===== config.mk =====
export PLATFORM = ihp-sg13g2
export DESIGN_NAME = demux_l2_1to4
export DESIGN_NICKNAME = d
export VERILOG_FILES = /design/src/rtl/demux_pkg.sv /design/src/rtl/demux_flush_timer.sv /design/src/rtl/demux_l2_1to4.sv
export SDC_FILE = /design/constraint.sdc
export NUM_CORES = 1
export LEC_CHECK = 0
export BUFFER_PORTS_ARGS = -buffer_cell sg13g2_buf_2
export CORE_ASPECT_RATIO = 1.75
export CORE_MARGIN = 30
export CORE_UTILIZATION = 35
export CTS_CLUSTER_SIZE = 4
export DETAILED_ROUTE_END_ITERATION = 6
export MAX_ROUTING_LAYER = Metal4
export PLACE_DENSITY = 0.57
export SLEW_MARGIN = 20
export SYNTH_ARGS = -nofsm -noshare
export SYNTH_HDL_FRONTEND = slang
export SYNTH_SLANG_ARGS = --single-unit

===== constraint.sdc =====
create_clock -name aclk -period 0.9 [get_ports aclk]
set_input_delay 0.09 -clock aclk [delete_from_list [all_inputs] [get_ports aclk]]
set_output_delay 0.09 -clock aclk [all_outputs]
set_load 0.02 [all_outputs]

===== src/rtl/demux_pkg.sv =====
// Shared definitions for the lane mux/demux pair: lane count, lane pointer type,
// default byte width and the fill-state encoding used by the deserializer.
package demux_pkg;

   localparam int LANES              = 4;
   localparam int DEFAULT_DATA_WIDTH = 8;

   typedef logic [1:0] lane_idx_t;

   typedef enum logic {
      ST_EMPTY = 1'b0,
      ST_FILL  = 1'b1
   } fill_state_t;

   // The fill state is never stored separately; it is a view of the lane pointer.
   function automatic fill_state_t state_of(input lane_idx_t ptr);
      return (ptr == '0) ? ST_EMPTY : ST_FILL;
   endfunction

endpackage


===== src/rtl/demux_flush_timer.sv =====
// Idle timer for a partially filled group: counts consecutive idle cycles while
// armed and pulses expire on the FLUSH_CYCLES-th one. FLUSH_CYCLES=0 disables it.
module demux_flush_timer
   import demux_pkg::*;
#(
   parameter int FLUSH_CYCLES = 16
) (
   input  logic aclk,
   input  logic reset_L,
   input  logic run,
   input  logic clr,
   output logic expire
);

   generate
      if (FLUSH_CYCLES == 0) begin : g_no_flush
         assign expire = 1'b0;
      end else begin : g_timer
         localparam int CW = $clog2(FLUSH_CYCLES + 1);
         localparam logic [CW-1:0] LAST_IDLE = CW'(FLUSH_CYCLES - 1);
         localparam logic [CW-1:0] SAT_IDLE  = CW'(FLUSH_CYCLES);

         logic [CW-1:0] idle_cnt_q;
         logic [CW-1:0] idle_cnt_d;

         assign expire = run && !clr && (idle_cnt_q == LAST_IDLE);

         always_comb begin
            idle_cnt_d = idle_cnt_q;
            if (clr || expire) begin
               idle_cnt_d = '0;
            end else if (run && (idle_cnt_q != SAT_IDLE)) begin
               idle_cnt_d = idle_cnt_q + CW'(1);
            end
         end

         always_ff @(posedge aclk or negedge reset_L) begin
            if (!reset_L) begin
               idle_cnt_q <= '0;
            end else begin
               idle_cnt_q <= idle_cnt_d;
            end
         end
      end
   endgenerate

endmodule


===== src/rtl/demux_l2_1to4.sv =====
// Receive-side deserializer: distributes a serial byte stream round-robin onto 4 lanes,
// delivering complete groups at once and flushing partial groups after an idle timeout.
module demux_l2_1to4
   import demux_pkg::*;
#(
   parameter int DATA_WIDTH   = DEFAULT_DATA_WIDTH,
   parameter int FLUSH_CYCLES = 16
) (
   input  logic                  aclk,
   input  logic                  reset_L,
   input  logic                  valid_in,
   input  logic [DATA_WIDTH-1:0] data_in,
   output logic                  valid_out0,
   output logic                  valid_out1,
   output logic                  valid_out2,
   output logic                  valid_out3,
   output logic [DATA_WIDTH-1:0] data_out0,
   output logic [DATA_WIDTH-1:0] data_out1,
   output logic [DATA_WIDTH-1:0] data_out2,
   output logic [DATA_WIDTH-1:0] data_out3,
   output logic                  busy
);

   localparam lane_idx_t LAST_LANE = lane_idx_t'(LANES - 1);

   lane_idx_t             ptr_q,  ptr_d;
   fill_state_t           state;
   logic [DATA_WIDTH-1:0] slot_q [LANES-1];
   logic [DATA_WIDTH-1:0] slot_d [LANES-1];
   logic [DATA_WIDTH-1:0] dout_q [LANES];
   logic [DATA_WIDTH-1:0] dout_d [LANES];
   logic [LANES-1:0]      vout_q, vout_d;
   logic                  busy_q;
   logic                  timer_run;
   logic                  timer_clr;
   logic                  flush;

   assign state     = state_of(ptr_q);
   assign timer_run = (state == ST_FILL) && !valid_in;
   assign timer_clr = valid_in || (state == ST_EMPTY);

   demux_flush_timer #(
      .FLUSH_CYCLES (FLUSH_CYCLES)
   ) u_flush_timer (
      .aclk    (aclk),
      .reset_L (reset_L),
      .run     (timer_run),
      .clr     (timer_clr),
      .expire  (flush)
   );

   always_comb begin
      ptr_d  = ptr_q;
      slot_d = slot_q;
      dout_d = dout_q;
      vout_d = '0;
      unique case (state)
         ST_EMPTY: begin
            if (valid_in) begin
               slot_d[0] = data_in;
               ptr_d     = lane_idx_t'(1);
            end
         end
         ST_FILL: begin
            if (valid_in) begin
               if (ptr_q == LAST_LANE) begin
                  for (int k = 0; k < LANES - 1; k++) begin
                     dout_d[k] = slot_q[k];
                  end
                  dout_d[LANES-1] = data_in;
                  vout_d          = '1;
                  ptr_d           = '0;
               end else begin
                  for (int k = 1; k < LANES - 1; k++) begin
                     if (ptr_q == lane_idx_t'(k)) begin
                        slot_d[k] = data_in;
                     end
                  end
                  ptr_d = ptr_q + lane_idx_t'(1);
               end
            end else if (flush) begin
               // Only the lanes already filled are delivered; the rest keep their old data.
               for (int k = 0; k < LANES - 1; k++) begin
                  if (lane_idx_t'(k) < ptr_q) begin
                     dout_d[k] = slot_q[k];
                     vout_d[k] = 1'b1;
                  end
               end
               ptr_d = '0;
            end
         end
         default: ;
      endcase
   end

   always_ff @(posedge aclk or negedge reset_L) begin
      if (!reset_L) begin
         ptr_q  <= '0;
         vout_q <= '0;
         busy_q <= 1'b0;
         for (int k = 0; k < LANES - 1; k++) begin
            slot_q[k] <= '0;
         end
         for (int k = 0; k < LANES; k++) begin
            dout_q[k] <= '0;
         end
      end else begin
         ptr_q  <= ptr_d;
         vout_q <= vout_d;
         busy_q <= (ptr_d != '0);
         slot_q <= slot_d;
         dout_q <= dout_d;
      end
   end

   assign valid_out0 = vout_q[0];
   assign valid_out1 = vout_q[1];
   assign valid_out2 = vout_q[2];
   assign valid_out3 = vout_q[3];
   assign data_out0  = dout_q[0];
   assign data_out1  = dout_q[1];
   assign data_out2  = dout_q[2];
   assign data_out3  = dout_q[3];
   assign busy       = busy_q;

endmodule


==> impl_metrics.env, run 1 <==
export IMPL_outcome="finished, violations left"
export IMPL_violations="fanout limit, setup timing"
export IMPL_path_max_fanout=8
export IMPL_cts_sinks=68
export IMPL_area_growth_pct=34.1
export IMPL_layout_setup_ws_ps=-124
export IMPL_ys_flop_type="dfrbpq_1"
export IMPL_final_nets=281
export IMPL_clockBufferDepth=2
export IMPL_setup_worst_path_end_class="flop"
export IMPL_num_tap_cells=0
export IMPL_syn_inst=167
export IMPL_via_per_inst=5.49
export IMPL_critPathRequiredTime_ps=1070
export IMPL_antenna_cells=0
export IMPL_grt_max_degree=17
export IMPL_tightest_slew_ps=179
export IMPL_vias=1538
export IMPL_min_period_ps=1020
export IMPL_p_leak_uw=0.484
export IMPL_relSlewSlack=0.928
export IMPL_synth_nets=178
export IMPL_die_width_um=149
export IMPL_final_period_utilization=1.14
export IMPL_antenna_found_initial=0
export IMPL_grt_setup_unrepaired="yes"
export IMPL_final_cells=280
export IMPL_drc=0
export IMPL_arrival_ps=1200
export IMPL_path_cells="nand4_1 -> nand2b_1 -> o21ai_1 -> buf_8 -> mux2_1"
export IMPL_syn_area_sq_mm=0.00480
export IMPL_die_area_sq_mm=0.0319
export IMPL_grt_remaining_overflow=0
export IMPL_yosysUniqueCellTypes=22
export IMPL_finalHoldViolCount=0
export IMPL_crit_buf_inv=1
export IMPL_dpl_hpwl_um=6700
export IMPL_slew_viol_final=0
export IMPL_drv_cap=0
export IMPL_cp_slowest_cell="dfrbpq_2"
export IMPL_clockRootBuffer="buf_8"
export IMPL_row_count=40
export IMPL_path_clk_slew_ps=30
export IMPL_portBuffers=47
export IMPL_io_pins=48
export IMPL_gp_congestion=0.596
export IMPL_initial_core_util=0.362
export IMPL_layout_cells_most_common_list="dfrbpq_1 (64), buf_2 (55), mux2_1 (48), buf_1 (23)"
export IMPL_grt_pass1_wl_um=13100
export IMPL_routed_wl_um=8710
export IMPL_drtPass1Iterations=4
export IMPL_core_sq_mm=0.0133
export IMPL_crit_family="simple AND/OR/NAND/NOR gates"
export IMPL_wl_per_cell_um=31.1
export IMPL_cts_tree="done"
export IMPL_p_per_area_mw_per_mm2=1920
export IMPL_clock_skew_ps=6.45
export IMPL_setup_viol=25
export IMPL_ys_seq_elements=68
export IMPL_cts_inserted_buffers=17
export IMPL_ys_seq_area_frac=0.694
export IMPL_ir_worst_vdd_mv=10.5
export IMPL_final_common_cell="dfrbpq_1"
export IMPL_die_h_um=215
export IMPL_hp_class="in -> reg"
export IMPL_place_inst=246
export IMPL_start_kind="flop"
export IMPL_postLayoutCoreUtil=0.485
export IMPL_synth_avg_cell_area_sq_um=28.8
export IMPL_cts_max_level=4
export IMPL_grtUsageTotal=0.0557
export IMPL_drtIter0Drc=81
export IMPL_criticalPathCategory="reg -> reg"
export IMPL_layout_drive_gt1_share=0.364
export IMPL_ant_nets=0
export IMPL_first_global_vias=1758
export IMPL_drv_fanout=1
export IMPL_clock_latency_ps=290
export IMPL_ys_warn_count=1
export IMPL_cpPeakStageDelay_ps=180
export IMPL_max_freq_mhz=977
## sequential cells by signal, indices dropped and copies added (netlist names)
signal,flops
busy,1
data_out1,8
data_out3,8
u_flush_timer.g_timer.idle_cnt_q,5
data_out0,8
ptr_q,2
data_out2,8
slot_q,24
vout_q,4
## Yosys cell counts (2+ instances only)
| library cell | number | area (sq um) |
|---|---|---|
| and2_1 | 2 | 18.1 |
| buf_4 | 2 | 29.0 |
| buf_8 | 2 | 47.2 |
| dfrbpq_1 | 68 | 3330 |
| inv_1 | 5 | 27.2 |
| mux2_1 | 48 | 871 |
| mux2_2 | 8 | 160 |
| nand2_1 | 4 | 29.0 |
| nand2b_1 | 2 | 18.1 |
| nor2_1 | 6 | 43.5 |
| nor3_1 | 2 | 18.1 |
| nor3_2 | 2 | 32.7 |
| o21ai_1 | 5 | 45.4 |
| xnor2_1 | 2 | 29.0 |
| xor2_1 | 2 | 29.0 |
## metrics by stage
stage	area, sq um	setup TNS [ps]	setup slack, ps	hold slack, ps	power, uW
6_report	6440	-2300	-124	25.2	12300
5_1_grt	6440	-5320	-236	14.3	12900
4_1_cts	6400	-2790	-136	10.0	12500
3_5_place_dp	5560	-2480	-164	309	8720
3_3_place_gp	5560	-1980	-121	306	8690
2_1_floorplan	4810	-1370	-95.8	187	7680
## power by group
part	switching [uW]	internal [uW]
Combinational	1010	1280
Sequential	422	5890
Clock	1050	2690
## cells by family after synthesis
logic type / share of synthesized area
AND/OR/NAND/NOR: 0.0434
XOR/XNOR: 0.0121
buffers and inverters: 0.0238
flip-flops: 0.694
multiplexers: 0.215
AO/OA/AOI/OAI: 0.0125
## worst reg2reg max path, stage by stage (launching register included)
cell and delay [ps]:
dfrbpq_2 180, nand4_1 140, nand2b_1 120, o21ai_1 170
buf_8 140, mux2_1 160
## worst paths after layout
check                                                          from            to  cells after the start  slack (ps)
worst max-delay path            u_flush_timer.g_timer.idle_cnt_q[3]  data_out0[7]                      5        -120
worst min-delay path                                     data_in[1]     slot_q[1]                      2          30
worst max register to register  u_flush_timer.g_timer.idle_cnt_q[3]  data_out0[7]                      5        -120
worst min register to register                            slot_q[7]  data_out2[7]                      1         310
max in group asynchronous                                   reset_L  data_out3[4]                      3         550
min in group asynchronous                                   reset_L  data_out0[0]                      1          50
## layer usage
layer | GRT usage | routed length, um | vias up
Metal5 | - | 0 | -
Metal4 | 0 | 75 | 0
Metal3 | 0.0602 | 3560 | 18
Metal2 | 0.105 | 5080 | 663
Metal1 | - | - | 857
## timing repair
item,in CTS,in global routing
hold buffers,0,0
pin swaps,2,4
setup buffers,4,2
setup endpoints to repair,32,42
resized for setup,1,7
## area by class of cell
cell class / count / area [sq um]
clock inverters: 12 / 65.3
fillers: 727 / 6840
flip-flops and latches: 68 / 3340
multi-input cells: 89 / 1370
repair buffers: 88 / 875
clock buffers: 17 / 749
inverters: 6 / 39.9
Power figures use the tool's default switching activity.
==> run 2, diff against run 1 <==
- SETUP_SLACK_MARGIN: default -> 0.3
==> run 2 against run 1 <==
The flow still finishes with violations (fanout limit, setup timing). Combinational power increased by 61%. Power increased by 14%. Worst hold slack improved by 18 ps. Clock power increased by 1%. Sequential power increased by 4.6%. Core utilization increased by 6.9 points. Routed wire length increased by 9.6%. Flip-flop and latch count unchanged. Non-clock buffer count increased by 31. Maximum frequency decreased by 5.6%. Setup slack got worse by 61 ps. Critical path type unchanged. Largest cell class unchanged.
==> impl_metrics.env, run 2 (same netlist as run 1, synthesis figures left out) <==
export IMPL_outcome="finished, violations left"
export IMPL_violations="fanout limit, setup timing"
export IMPL_drv_cap=0
export IMPL_layout_setup_ws_ps=-184
export IMPL_p_per_area_mw_per_mm2=1910
export IMPL_finalHoldViolCount=0
export IMPL_vias=1628
export IMPL_critPathRequiredTime_ps=1070
export IMPL_hp_class="in -> reg"
export IMPL_criticalPathCategory="reg -> reg"
export IMPL_cts_sinks=68
export IMPL_initial_core_util=0.362
export IMPL_cts_max_level=4
export IMPL_top_usage_layer="Metal2"
export IMPL_io_pins=48
export IMPL_relSlewSlack=0.912
export IMPL_final_nets=312
export IMPL_gp_congestion=0.626
export IMPL_slew_viol_final=0
export IMPL_wl_per_cell_um=30.4
export IMPL_cts_tree="done"
export IMPL_use_metal4=0
export IMPL_clockBufferDepth=2
export IMPL_area_growth_pct=53.2
export IMPL_die_area_sq_mm=0.0319
export IMPL_hold_depth=2
export IMPL_max_freq_mhz=922
export IMPL_layout_cells_most_common_list="buf_1 (53), mux2_1 (48), buf_8 (48), dfrbpq_2 (42), dfrbpq_1 (26)"
export IMPL_ant_nets=0
export IMPL_setup_worst_path_end_class="flop"
export IMPL_grtUsagemetal2=0.113
export IMPL_setup_viol=27
export IMPL_arrival_ps=1260
export IMPL_antenna_cells=0
export IMPL_fin_setup_tns_ps=-3130
export IMPL_path_clk_slew_ps=30
export IMPL_reg2regPathDepth=5
export IMPL_antenna_found_initial=0
export IMPL_drv_fanout=1
export IMPL_p_leak_uw=0.451
export IMPL_final_common_cell="buf_1"
export IMPL_layout_drive_gt1_share=0.475
export IMPL_largest_register_ffs=24
export IMPL_clockRootBuffer="buf_8"
export IMPL_routed_wl_um=9550
export IMPL_drtIter0Drc=68
export IMPL_first_global_vias=1906
export IMPL_portBuffers=47
export IMPL_grt_setup_unrepaired="yes"
export IMPL_min_period_ps=1080
export IMPL_grt_remaining_overflow=0
export IMPL_cts_inserted_buffers=17
export IMPL_via_per_inst=5.18
export IMPL_die_width_um=149
export IMPL_hold_buffers=0
export IMPL_start_kind="flop"
export IMPL_final_period_utilization=1.20
export IMPL_metal3_usage=0.0625
export IMPL_grt_pass1_wl_um=14000
export IMPL_clock_latency_ps=290
export IMPL_grt_max_degree=17
export IMPL_tightest_slew_ps=222
export IMPL_ir_worst_vdd_mv=13.6
export IMPL_path_max_fanout=6
export IMPL_die_h_um=215
export IMPL_clock_skew_ps=5.32
export IMPL_grtUsageTotal=0.0588
export IMPL_drc=0
export IMPL_core_sq_mm=0.0133
export IMPL_num_tap_cells=0
export IMPL_row_count=40
export IMPL_dpl_hpwl_um=6830
export IMPL_dp_slack_ps=-226
export IMPL_drtPass1Iterations=4
export IMPL_regMostFlops="slot_q"
run 2: changes by cell type in the layout (fill, tap and decap cells not counted), sizes merged:
cell	before	now
buf	105	139
run 2: worst paths after layout:
check                                                    start  slack (ps)            to
max in group asynchronous                              reset_L         560     slot_q[1]
min in group asynchronous                              reset_L          50    slot_q[23]
setup reg to reg           u_flush_timer.g_timer.idle_cnt_q[0]        -180  data_out0[1]
hold / removal                                      data_in[4]          40  data_out3[4]
setup / recovery           u_flush_timer.g_timer.idle_cnt_q[0]        -180  data_out0[1]
hold reg to reg                                      slot_q[0]         310  data_out2[0]
run 2: power by group:
group / switching [uW] / internal (uW) / total, uW
sequential: 570 / 6040 / 6610
combinational: 1170 / 2490 / 3660
clock: 1070 / 2730 / 3800
run 2: final cells by class:
| type | instances | area (sq um) |
|---|---|---|
| fill | 671 | 5920 |
| sequential | 68 | 3410 |
| timing repair buffer | 119 | 1680 |
| inverter | 6 | 43.5 |
| clock buffer | 20 | 771 |
| clock inverter | 12 | 65.3 |
| multi-input combinational | 89 | 1390 |
run 2: worst max-delay path, cell delays in order, from the launching register on:
cell and delay, ps:
dfrbpq_2 180, nand4_1 120, nand2b_1 130, o21ai_1 190, buf_4 180, mux2_1 160
run 2: timing repair:
action / in CTS / in global routing
hold endpoints to repair: 0 / 0
endpoints found under the setup margin: 104 / 105
gates resized for setup: 79 / 20
pin swaps: 5 / 4
setup buffers: 29 / 9
run 2: layer usage:
metal	wire, um	share of wire	up-vias
Metal5	0	0	-
Metal3	3660	0.38	12
Metal2	5820	0.61	691
Metal4	72	0.0075	0
Metal1	-	-	925
run 2: per-stage QoR:
step	std cells	instance area, sq um	utilization	hold WS (ps)	power, uW
floorplan	167	4820	-	187	7690
CTS	305	7180	0.540	29.4	14000
detailed placement	244	5510	0.415	306	8720
global route	314	7360	0.554	15.9	14600
global placement	244	5510	0.415	306	8690
finish	314	7360	0.554	42.7	14100
